**config.mk**
```make
export PLATFORM = asap7
export DESIGN_NAME = i2s_tx
export DESIGN_NICKNAME = d
export VERILOG_FILES = /design/src/rtl/i2s_tx.sv
export SDC_FILE = /design/constraint.sdc
export NUM_CORES = 1
export LEC_CHECK = 0
export BUFFER_PORTS_ARGS = -buffer_cell BUFx4_ASAP7_75t_R
export CAP_MARGIN = 15
export CORE_MARGIN = 1.5
export CORE_UTILIZATION = 60
export CORNER = TC
export DETAILED_ROUTE_END_ITERATION = 8
export GPL_ROUTABILITY_DRIVEN = 0
export GPL_TIMING_DRIVEN = 1
export PLACE_DENSITY = 0.89
export SKIP_CTS_REPAIR_TIMING = 1
export SLEW_MARGIN = 5
export SYNTH_ARGS = -nofsm -noshare
export SYNTH_HDL_FRONTEND = slang
export SYNTH_SLANG_ARGS = --single-unit
```
**constraint.sdc**
```tcl
# times in ps, capacitances in fF
create_clock -name dclk -period 790 [get_ports dclk]
set_input_delay 158 -clock dclk [delete_from_list [all_inputs] [get_ports dclk]]
set_output_delay 158 -clock dclk [all_outputs]
set_load 1 [all_outputs]
```
**src/rtl/i2s_tx.sv**
```systemverilog
// I2S transmitter: one-frame holding register feeding a bclk/lrclk generator and
// an MSB-first serializer in standard I2S framing (one bclk delay after lrclk).
module i2s_tx #(
    parameter int DATA_WIDTH    = 18,
    parameter int SLOT_WIDTH    = 32,
    parameter int CLK_DIV       = 4,
    parameter int OFFSET_BIN_IN = 0
) (
    input  logic                  dclk,
    input  logic                  rst,
    input  logic [DATA_WIDTH-1:0] din_left,
    input  logic [DATA_WIDTH-1:0] din_right,
    input  logic                  din_valid,
    output logic                  din_ready,
    output logic                  bclk,
    output logic                  lrclk,
    output logic                  sdout,
    output logic                  underrun
);
    localparam int CW = $clog2(CLK_DIV);
    localparam int BW = $clog2(2*SLOT_WIDTH);
    localparam logic [CW-1:0] DIV_LAST = CW'(CLK_DIV-1);
    localparam logic [BW-1:0] BIT_LAST = BW'(2*SLOT_WIDTH-1);
    localparam logic [BW-1:0] SLOT     = BW'(SLOT_WIDTH);
    localparam logic [BW-1:0] DLEN     = BW'(DATA_WIDTH);
    localparam logic [DATA_WIDTH-1:0] FLIP =
        (OFFSET_BIN_IN != 0) ? {1'b1, {(DATA_WIDTH-1){1'b0}}} : '0;

    logic [CW-1:0]         div_cnt;
    logic [BW-1:0]         bit_cnt;
    logic [BW-1:0]         bit_nxt;
    logic [BW-1:0]         pos;
    logic                  chan_nxt;
    logic                  data_slot;
    logic                  fall;
    logic                  frame_start;
    logic                  accept;
    logic                  hold_full;
    logic [DATA_WIDTH-1:0] hold_l, hold_r;
    logic [DATA_WIDTH-1:0] sh_l, sh_r;

    assign din_ready   = ~hold_full;
    assign accept      = din_valid & ~hold_full;
    assign fall        = (div_cnt == DIV_LAST) & bclk;
    assign bit_nxt     = (bit_cnt == BIT_LAST) ? '0 : bit_cnt + BW'(1);
    assign chan_nxt    = (bit_nxt >= SLOT);
    assign pos         = chan_nxt ? bit_nxt - SLOT : bit_nxt;
    // Slot position 0 is the I2S one-bit delay; data occupies 1..DATA_WIDTH.
    assign data_slot   = (pos != '0) && (pos <= DLEN);
    assign frame_start = fall & (bit_nxt == '0);

    always_ff @(posedge dclk or posedge rst) begin
        if (rst) begin
            div_cnt <= '0;
            bclk    <= 1'b0;
        end else if (div_cnt == DIV_LAST) begin
            div_cnt <= '0;
            bclk    <= ~bclk;
        end else begin
            div_cnt <= div_cnt + CW'(1);
        end
    end

    // Data and word select only move on bclk falling edges.
    always_ff @(posedge dclk or posedge rst) begin
        if (rst) begin
            bit_cnt  <= BIT_LAST;
            lrclk    <= 1'b0;
            sdout    <= 1'b0;
            underrun <= 1'b0;
            sh_l     <= '0;
            sh_r     <= '0;
        end else begin
            underrun <= 1'b0;
            if (fall) begin
                bit_cnt <= bit_nxt;
                lrclk   <= chan_nxt;
                sdout   <= 1'b0;
                if (frame_start) begin
                    sh_l     <= hold_full ? hold_l : '0;
                    sh_r     <= hold_full ? hold_r : '0;
                    underrun <= ~hold_full;
                end else if (data_slot) begin
                    if (chan_nxt) begin
                        sdout <= sh_r[DATA_WIDTH-1];
                        sh_r  <= sh_r << 1;
                    end else begin
                        sdout <= sh_l[DATA_WIDTH-1];
                        sh_l  <= sh_l << 1;
                    end
                end
            end
        end
    end

    // Accept needs an empty register, so it never collides with the unload.
    always_ff @(posedge dclk or posedge rst) begin
        if (rst) begin
            hold_full <= 1'b0;
            hold_l    <= '0;
            hold_r    <= '0;
        end else if (accept) begin
            hold_full <= 1'b1;
            hold_l    <= din_left ^ FLIP;
            hold_r    <= din_right ^ FLIP;
        end else if (frame_start) begin
            hold_full <= 1'b0;
        end
    end
endmodule

```
==> run_results.csv, run 1 <==
group,metric,value,unit
grt,grtUsageTotal,7.506,%
logic_synthesis,avgSynthCellArea,0.1562,µm²
logic_synthesis,synth.most_common_cell,"DFFASRHQNx1",
min_path,hold_end,"sh_r[0]",
run_status,status,"finished, final reports clean",
grt,grt_pass1_vias,3655,
setup_path,crit_arrival,526,ps
setup_path,crit_path_start_kind,"flip-flop",
clock_tree,cts_made_buffers,9,
logic_synthesis,yosysTopAreaCellShare,50.68,%
power_and_ir_drop,clkPwrFrac,37.0,%
setup_path,path_cells,"OR5x1 -> NOR2x2 -> AND3x1 -> OA31x2",
setup_path,rrSetupSlack,314,ps
route,drc,0,
die,core,102.5,µm²
power_and_ir_drop,switching_share,29.01,%
logic_synthesis,synthFlopType,"DFFASRHQNx1",
clock_tree,clk_latency,67,ps
die,die_h,13.29,µm
route,wl_per_cell,1.782,µm
route,vias_per_cell,6.761,
timing,rsz0062_at_grt,"false",
logic_synthesis,ys_ff_latch,85,
clock_tree,htree_levels,3,
logic_synthesis,syn_inst,407,
power_and_ir_drop,irDropWorstVdd,1.099,mV
setup_path,r2r-start,"bit_cnt[1]",
logic_synthesis,ys_types,29,
die,start_util,62.03,%
timing,skew,6.124,ps
die,num_io_pins,44,
cells_and_area,area_delta_synth_final,14.65,%
min_path,hp-class,"reg -> reg",
min_path,hp-start,"hold_r[0]",
cells_and_area,antenna_cells,0,
grt,grt_pass1_wl,1.776,mm
timing,hold-worst-slack,53.73,ps
clock_tree,clock_path_buffers,2,
setup_path,path_buf_inv,0,
timing,fmax,2100,MHz
route,ant_nets,0,
timing,tightestPinTransition,259.9,ps
timing,slew_headroom,18.77,%
clock_tree,clkTransAtPathRegs,40,ps
power_and_ir_drop,internal_power,141.2,µW
setup_path,cp_slowest_stage_delay,140,ps
route,wl_m3,524,µm
placed_design,dp_hpwl,715,µm
setup_path,r2r-end,"sh_r[2]",
power_and_ir_drop,powerDensity,2730,mW/mm²
cells_and_area,multiInputGateArea,26.71,µm²
job,maxCapViolCount,0,
die,die_w,13.29,µm
power_and_ir_drop,finalPower,199.0,µW
logic_synthesis,synth_common_cells,"DFFASRHQNx1 (85), NAND2x1 (56), OA21x2 (55), INVx1 (43), NOR2x1 (20)",
route,drtIter0Drc,86,
setup_path,crit_path_end_kind,"flip-flop",
setup_path,critPathRequiredTime,840,ps
route,wl_m2,387,µm
logic_synthesis,yosys_warnings,1,
cells_and_area,fin_util,71.12,%
min_path,holdPathStages,1,
cells_and_area,register_area,32.22,µm²
clock_tree,cts_root_buffer,"BUFx2",
timing,setup_viol,0,
clock_tree,cts_tree,"built",
setup_path,cp_max_fo,53,
logic_synthesis,ys_seq_area_share,50.68,%
timing,hold_viol,0,
grt,grt_overflow,0,
logic_synthesis,synth_top_cell_by_area,"DFFASRHQNx1",
grt,grt_max_degree,58,
power_and_ir_drop,seqPwrFrac,50.7,%
timing,min_period,476.1,ps
route,wl,1.060,mm
placed_design,dp_cells,579,
setup_path,reg2reg_depth,4,
power_and_ir_drop,power.leakage,53.36,nW
power_and_ir_drop,comb_power_share,12.4,%
route,route.m4.wl,108,µm
setup_path,worstSetupPathDepth,4,
die,die_area,176.7,µm²
timing,fin_crit_sh,60.26,%
logic_synthesis,synthArstFlopShare,100.0,%
power_and_ir_drop,p_sw,57.74,µW
die,row_count,37,
cells_and_area,fin_cells,595,
route,dr.pass1.iters,3,
logic_synthesis,synthTopCellsByArea,"DFFASRHQNx1 (51%), OA21x2 (8.8%), NAND2x1 (7.7%)",
placed_design,portBuffers,43,
timing,finalSetupTns,0,ps
cells_and_area,drive_gt1_share,28.79,%
cells_and_area,filler_cell_count,506,
route,route.vias.total,4023,
setup_path,critPathTopFamily,"simple AND/OR/NAND/NOR gates",
logic_synthesis,syn_area,63.58,µm²
setup_path,crit_type,"reg -> reg",
clock_tree,cts_sinks,85,
timing,finalMaxSlewViolations,0,
cells_and_area,fin_nets,555,
setup_path,critPathSlowestCell,"NOR2x2",
## registers in the layout, indices dropped and copies added, names as in the netlist
register	cells
sdout	1
hold_r	18
bit_cnt	6
hold_full	1
lrclk	1
bclk	1
sh_l	18
sh_r	18
div_cnt	2
hold_l	18
underrun	1
## worst max-delay path by stage
stage / start / slack [ps] / end
final: bit_cnt[1] / 314 / sh_r[2]
after global routing: bit_cnt[1] / 308 / sh_r[2]
after CTS: bit_cnt[1] / 336 / sh_r[6]
after detailed placement: din_valid / 338 / hold_r[10]
after global placement: din_valid / 341 / hold_r[10]
after floorplan: rst / 299 / bit_cnt[0]
## cell usage in the layout (no fill, tap or decap), types with 2 or more instances in the layout
cell	Yosys	routed
AND2x2	3	3
AND3x1	17	17
AO21x1	17	17
AO31x2	2	2
AO32x1	3	3
BUFx2	15	10
BUFx3	11	2
BUFx4	0	43
BUFx8	0	3
DFFASRHQNx1	85	85
INVx1	43	42
INVx3	0	2
NAND2x1	56	56
NOR2x1	20	20
NOR3x1	2	2
OA21x2	55	55
OA31x2	17	17
OAI21x1	17	17
OR2x2	3	3
OR3x1	3	3
OR4x1	19	19
TIEHIx1	1	85
XNOR2x2	2	2
XOR2x2	5	5
## metal layers
| layer | GRT usage (%) | vias up |
|---|---|---|
| M1 | - | 1487 |
| M2 | 18.01 | 2209 |
| M3 | 14.05 | 278 |
| M4 | 1.952 | 47 |
| M5 | 3.122 | 2 |
| M6 | 0 | 0 |
| M7 | 0 | - |
## power groups by stage
| stage | Sequential, mW | Combinational, mW | Clock, mW |
|---|---|---|---|
| 4_1_cts | 0.101 | 0.0245 | 0.0741 |
| 3_3_place_gp | 0.104 | 0.0241 | 0 |
| 3_5_place_dp | 0.104 | 0.0244 | 0 |
| 2_1_floorplan | 0.104 | 0.0177 | 0 |
| 6_report | 0.101 | 0.0246 | 0.0735 |
| 5_1_grt | 0.101 | 0.0261 | 0.0780 |
## metrics by stage
step	setup slack [ps]	cell area, µm²
finish	313.9	72.90
global route	307.7	72.90
CTS	335.9	72.90
detailed placement	337.6	71.28
global placement	340.8	71.28
floorplan	298.8	67.26
## final cells by class
| type | count | area share (%) |
|---|---|---|
| Inverter | 43 | 2.620 |
| Tap cell | 74 | 2.960 |
| Clock inverter | 2 | 0.2200 |
| Multi-Input combinational cell | 247 | 36.64 |
| Sequential cell | 85 | 44.20 |
| Timing Repair Buffer | 45 | 6.260 |
| Tie cell | 85 | 5.100 |
| Clock buffer | 14 | 2.000 |
## kinds of logic (layout without fill, tap and decap cells)
group / count (synthesis) / after routing / share of synthesized area [%]
AO/OA/AOI/OAI: 113 / 113 / 21.83
XOR/XNOR: 7 / 7 / 1.766
buffers and inverters: 74 / 104 / 7.246
flip-flops: 85 / 85 / 50.68
other: 1 / 85 / 0.06879
AND/OR/NAND/NOR: 127 / 127 / 18.41
Note: power is estimated with default switching activity, not from simulation.
==> inputs of run 2 (changes only) <==
--- a/config.mk
+++ b/config.mk
@@ -8,12 +8,12 @@
 export BUFFER_PORTS_ARGS = -buffer_cell BUFx4_ASAP7_75t_R
 export CAP_MARGIN = 15
 export CORE_MARGIN = 1.5
-export CORE_UTILIZATION = 60
+export CORE_UTILIZATION = 54
 export CORNER = TC
 export DETAILED_ROUTE_END_ITERATION = 8
 export GPL_ROUTABILITY_DRIVEN = 0
 export GPL_TIMING_DRIVEN = 1
-export PLACE_DENSITY = 0.89
+export PLACE_DENSITY = 0.85
 export SKIP_CTS_REPAIR_TIMING = 1
 export SLEW_MARGIN = 5
 export SYNTH_ARGS = -nofsm -noshare
==> constraint.sdc (replaced) <==
# times in ps, capacitances in fF
create_clock -name dclk -period 400 [get_ports dclk]
set_input_delay 80 -clock dclk [delete_from_list [all_inputs] [get_ports dclk]]
set_output_delay 80 -clock dclk [all_outputs]
set_load 1 [all_outputs]
==> run 2 against run 1 <==
- critical path depth grew 1
- largest power group unchanged
- utilization shrank 5.4 points
- combinational power grew 98%
- power grew 110%
==> run_results.csv, run 2 (synthesis gave the netlist of run 1 again) <==
group,metric,value,unit
power_and_ir_drop,powerDensity,5497,mW/mm²
timing,rsz0062_at_grt,"false",
setup_path,path_buf_inv,1,
power_and_ir_drop,irDropWorstVdd,2.658,mV
route,drtIter0Drc,95,
route,dr.pass1.iters,2,
setup_path,critPathRequiredTime,446,ps
clock_tree,clkTransAtPathRegs,27,ps
setup_path,crit_arrival,376,ps
setup_path,crit_path_end_kind,"flip-flop",
setup_path,crit_path_start_kind,"flip-flop",
route,drc,0,
setup_path,r2r-start,"bit_cnt[1]",
route,route.vias.total,3998,
power_and_ir_drop,power.leakage,57.48,nW
die,die_h,13.85,µm
timing,fin_crit_sh,82.44,%
clock_tree,cts_sinks,85,
cells_and_area,register_area,32.22,µm²
setup_path,critPathSlowestCell,"DFFASRHQNx1",
timing,skew,4.587,ps
setup_path,worstSetupPathDepth,5,
clock_tree,clk_latency,64,ps
timing,hold_viol,0,
grt,grtUsageTotal,7.066,%
timing,finalMaxSlewViolations,0,
timing,min_period,329.8,ps
grt,grt_overflow,0,
timing,slew_headroom,44.06,%
timing,fmax,3033,MHz
placed_design,dp_hpwl,768,µm
timing,setup_viol,0,
cells_and_area,stdcell_area,74.69,µm²
route,wl_per_cell,1.773,µm
min_path,hp-class,"in -> reg",
setup_path,startpoint,"bit_cnt[1]",
setup_path,crit_type,"reg -> reg",
placed_design,portBuffers,43,
die,start_util,55.91,%
cells_and_area,filler_cell_count,584,
cells_and_area,layout_common_cells,"DFFASRHQNx1 (85), TIEHIx1 (85), NAND2x1 (56)",
setup_path,critPathTopFamily,"simple AND/OR/NAND/NOR gates",
cells_and_area,antenna_cells,0,
die,die_area,191.9,µm²
setup_path,rrSetupSlack,70,ps
timing,tightestPinTransition,179.0,ps
grt,grt_max_degree,53,
setup_path,path_cells,"OR5x1 -> NOR2x2 -> BUFx10 -> AND3x1 -> OA31x2",
timing,fin_ws,70.24,ps
clock_tree,cts_root_buffer,"BUFx4",
setup_path,setup.worst_path.end,"sh_r[1]",
die,die_w,13.85,µm
setup_path,r2r-end,"sh_r[1]",
clock_tree,cts_tree,"built",
job,maxCapViolCount,0,
setup_path,cp_slowest_stage_delay,91,ps
cells_and_area,drive_gt1_share,30.39,%
setup_path,cp_max_fo,29,
grt,grt_pass1_wl,1.815,mm
die,num_io_pins,44,
grt,grt_pass1_vias,3760,
clock_tree,cts_made_buffers,9,
setup_path,reg2reg_depth,5,
route,wl,1.083,mm
route,vias_per_cell,6.543,
run_status,status,"finished, final reports clean",
clock_tree,htree_levels,3,
timing,finalSetupTns,0,ps
cells_and_area,multiInputGateArea,26.71,µm²
placed_design,pre_cts_ws,80.43,ps
clock_tree,clock_path_buffers,2,
cells_and_area,fin_nets,567,
die,core,113.7,µm²
cells_and_area,area_delta_synth_final,17.47,%
route,ant_nets,0,
die,row_count,39,
placed_design,dpl-instance-area,72.86,µm²
==> run 2: final cells by class <==
cell class	count	area share [%]
clock inverters	4	0.4490
multi-input cells	247	35.76
flip-flops and latches	85	43.14
clock buffers	12	2.011
repair buffers	57	8.062
well taps	78	3.045
tie cells	85	4.978
inverters	43	2.557
==> run 2: worst min-delay path by stage <==
stage	startpoint	end	slack, ps	depth (start not counted)
after CTS	din_left[15]	hold_l[15]	41	2
after floorplan	hold_r[0]	sh_r[0]	57	1
final	din_left[17]	hold_l[17]	42	2
after global routing	din_left[13]	hold_l[13]	38	2
after detailed placement	hold_r[0]	sh_r[0]	60	1
after global placement	sh_r[0]	sh_r[0]	60	1
==> run 2: power by group <==
group | total [mW] | internal (mW) | switching [mW] | leakage [nW]
Clock | 0.162 | 0.0745 | 0.0871 | 2.31
Sequential | 0.200 | 0.190 | 0.00984 | 14.1
Combinational | 0.0488 | 0.0273 | 0.0215 | 41.1
Total | 0.411 | 0.292 | 0.118 | 57.5
==> run 2: per-stage QoR <==
step                utilization, %  instances  hold WS (ps)  total power [mW]
floorplan                        -        491         57.39            0.2392
CTS                          65.68        611         41.30            0.4108
global placement             64.06        595         59.74            0.2537
finish                       65.68        611         42.25            0.4106
detailed placement           64.06        595         60.31            0.2542
global route                 65.68        611         38.24            0.4233
==> run 2: routing by layer <==
metal	part of all wire (%)	global-route usage (%)	wire, µm	vias to the layer above
M7	0	0	0	-
M6	0	0	0	0
M5	3.3	2.253	36	0
M4	9.8	1.992	106	33
M3	50	13.88	543	224
M2	37	16.60	397	2230
M1	-	-	-	1511
==> inputs of run 3 (changes only) <==
--- a/config.mk
+++ b/config.mk
@@ -5,6 +5,7 @@
 export SDC_FILE = /design/constraint.sdc
 export NUM_CORES = 1
 export LEC_CHECK = 0
+export ABC_AREA = 1
 export BUFFER_PORTS_ARGS = -buffer_cell BUFx4_ASAP7_75t_R
 export CAP_MARGIN = 15
 export CORE_MARGIN = 1.5
==> constraint.sdc (replaced) <==
# times in ps, capacitances in fF
create_clock -name dclk -period 280 [get_ports dclk]
set_input_delay 56 -clock dclk [delete_from_list [all_inputs] [get_ports dclk]]
set_output_delay 56 -clock dclk [all_outputs]
set_load 1 [all_outputs]
==> run 3 against run 2 <==
- synthesized area grew 7.7%
- wire length increased by 4.8%
- critical path type unchanged
- cell count up 13%
- via count grew 8.9%
- power rose by 96%
- clock skew increased by 0.86 ps
- sequential share of layout area fell by 3.8 points
- critical endpoint is now sh_r[13]
- global-route usage is 0.18 points lower
- design area increased by 9.5%
==> run_results.csv, run 3 <==
group,metric,value,unit
run_status,status,"finished, final reports clean",
logic_synthesis,synth.most_common_cell,"NOR2x1",
clock_tree,cts_made_buffers,9,
cells_and_area,fin_cells,693,
timing,fmax,3669,MHz
logic_synthesis,synthArstFlopShare,100.0,%
die,start_util,55.05,%
setup_path,path_cells,"NOR2x1 -> NAND3x2 -> OAI21x1 -> NAND2x2 -> BUFx4 -> AND2x2 -> AOI21x1",
route,route.vias.total,4353,
job,maxCapViolCount,0,
cells_and_area,layout_common_cells,"NOR2x1 (112), DFFASRHQNx1 (85), TIEHIx1 (85)",
die,num_io_pins,44,
logic_synthesis,syn_area,68.45,µm²
setup_path,crit_arrival,319,ps
setup_path,path_buf_inv,1,
grt,grt_max_degree,50,
setup_path,crit_path_start_kind,"flip-flop",
timing,fin_crit_sh,97.34,%
route,dr.pass1.iters,3,
logic_synthesis,synth_common_cells,"NOR2x1 (112), DFFASRHQNx1 (85), AOI21x1 (54), AO21x1 (41), OAI21x1 (41)",
grt,grt_util_m4,2.644,%
power_and_ir_drop,irDropWorstVdd,5.393,mV
logic_synthesis,synthAdderAreaFrac,0,%
grt,grt_busiest_layer,"M2",
logic_synthesis,yosys.area_share.simple,23.60,%
die,die_area,203.3,µm²
grt,grt_pass1_vias,3984,
cells_and_area,fin_nets,645,
power_and_ir_drop,power.leakage,61.88,nW
route,drc,0,
placed_design,portBuffers,43,
logic_synthesis,synthFlopType,"DFFASRHQNx1",
clock_tree,cts_sinks,85,
logic_synthesis,syn_inst,469,
setup_path,critPathTopFamily,"simple AND/OR/NAND/NOR gates",
power_and_ir_drop,powerDensity,9849,mW/mm²
grt,grt_overflow,0,
logic_synthesis,ys_types,26,
clock_tree,clkTransAtPathRegs,28,ps
route,drtIter0Drc,124,
logic_synthesis,yosysTopAreaCellShare,47.07,%
grt,grt_pass1_wl,1.907,mm
clock_tree,cts_tree,"built",
logic_synthesis,avgSynthCellArea,0.1460,µm²
grt,grtUsageTotal,6.887,%
cells_and_area,final_common_cell,"NOR2x1",
placed_design,dp_cells,671,
setup_path,crit_path_end_kind,"flip-flop",
logic_synthesis,ys_ff_latch,85,
logic_synthesis,ys_seq_area_share,47.07,%
setup_path,cp_max_fo,9,
timing,finalMaxSlewViolations,0,
grt,m2_usage,16.39,%
cells_and_area,antenna_cells,0,
route,wl_per_cell,1.638,µm
logic_synthesis,yosys_warnings,1,
setup_path,critPathSlowestCell,"DFFASRHQNx1",
route,vias_per_cell,6.281,
setup_path,cp_slowest_stage_delay,68,ps
cells_and_area,area_delta_synth_final,19.53,%
timing,rsz0062_at_grt,"true",
logic_synthesis,synth_comb_area_leader,"simple AND/OR/NAND/NOR gates",
timing,min_period,272.5,ps
power_and_ir_drop,finalPower,805.9,µW
min_path,hp-class,"in -> reg",
route,wl,1.135,mm
logic_synthesis,synthTopCellsByArea,"DFFASRHQNx1 (47%), NOR2x1 (14%), AOI21x1 (9.2%)",
clock_tree,clk_latency,66,ps
clock_tree,htree_levels,3,
die,die_w,14.26,µm
placed_design,dp_hpwl,811.3,µm
clock_tree,cts_root_buffer,"BUFx4",
timing,skew,5.445,ps
grt,gr-usage-m3,12.60,%
logic_synthesis,synthXorXnorAreaFrac,1.171,%
timing,setup_viol,0,
setup_path,critPathRequiredTime,327,ps
timing,slew_headroom,59.86,%
route,ant_nets,0,
timing,hold_viol,0,
clock_tree,clock_path_buffers,2,
timing,finalSetupTns,0,ps
setup_path,crit_type,"reg -> reg",
cells_and_area,drive_gt1_share,23.57,%
die,core,124.3,µm²
die,die_h,14.26,µm
logic_synthesis,synth_compound_area_share,22.17,%
timing,tightestPinTransition,128.4,ps
die,row_count,41,
logic_synthesis,synth_top_cell_by_area,"DFFASRHQNx1",
==> run 3: changes by cell type in the layout (fill, tap and decap cells not counted), moves of 17 or more <==
cell | before | now
OAI21x1 | 17 | 41
AOI21x1 | 1 | 54
AND3x1 | 17 | 0
AO21x1 | 17 | 41
OR4x1 | 19 | 1
NAND2x1 | 56 | 19
OA21x2 | 55 | 5
AND2x2 | 3 | 20
NOR2x1 | 20 | 112
OA31x2 | 17 | 0
==> run 3: through the flow <==
step,instance area [µm²],hold WS [ps],util (%),setup WS [ps]
floorplan,72.14,53.58,-,-0.06464
global placement,78.73,58.57,63.32,2.662
detailed placement,78.73,58.40,63.32,-0.7648
CTS,80.88,12.74,65.04,1.550
global route,81.82,8.147,65.81,-1.883
finish,81.82,13.24,65.81,7.451
==> run 3: worst paths after layout <==
check / start / cells after the start / to / slack (ps)
max: bit_cnt[0] / 7 / sh_r[13] / 7
min: din_left[5] / 2 / hold_l[5] / 13
max reg2reg: bit_cnt[0] / 7 / sh_r[13] / 7
min reg2reg: sh_l[0] / 1 / sh_l[0] / 58
max in group asynchronous: rst / 3 / hold_l[13] / 170
min in group asynchronous: rst / 2 / bclk / 20
==> run 3: worst register-to-register path, delay by kind of cell, from the launching register on <==
family                 cells  stage delay [ps]
flip-flops                 1               68
buffers and inverters      1               38
AND/OR/NAND/NOR            4              103
AO/OA/AOI/OAI              2               46
==> run 3: area by class of cell <==
cell class | instances | area [µm²]
Fill cell | 617 | 42.52
Multi-Input combinational cell | 324 | 32.43
Sequential cell | 85 | 32.22
Timing Repair Buffer | 70 | 7.465
Tie cell | 85 | 3.718
Tap cell | 82 | 2.391
Clock buffer | 13 | 1.648
Inverter | 31 | 1.458
Clock inverter | 3 | 0.4957
==> run 3: power by group <==
part | leakage, nW | total [mW] | switching [mW] | internal, mW
registers | 13.3 | 0.376 | 0.0453 | 0.331
clock network | 2.44 | 0.241 | 0.127 | 0.115
logic | 46.2 | 0.188 | 0.0826 | 0.106
total | 61.9 | 0.806 | 0.254 | 0.551
==> run 3: routing by layer <==
layer / vias up / wire length, µm / share of wire (%)
M5: 0 / 31 / 2.7
M2: 2411 / 432 / 38
M4: 30 / 129 / 11
M3: 227 / 542 / 48
M6: 0 / 0 / 0
M1: 1685 / - / -
M7: - / 0 / 0
==> run 3: kinds of logic after synthesis <==
family                    Yosys count
buffers and inverters              60
xor gates and xnor gates            5
AOI/OAI and AO/OA                 141
DFF                                85
other                               1
and+or+nand+nor                   177
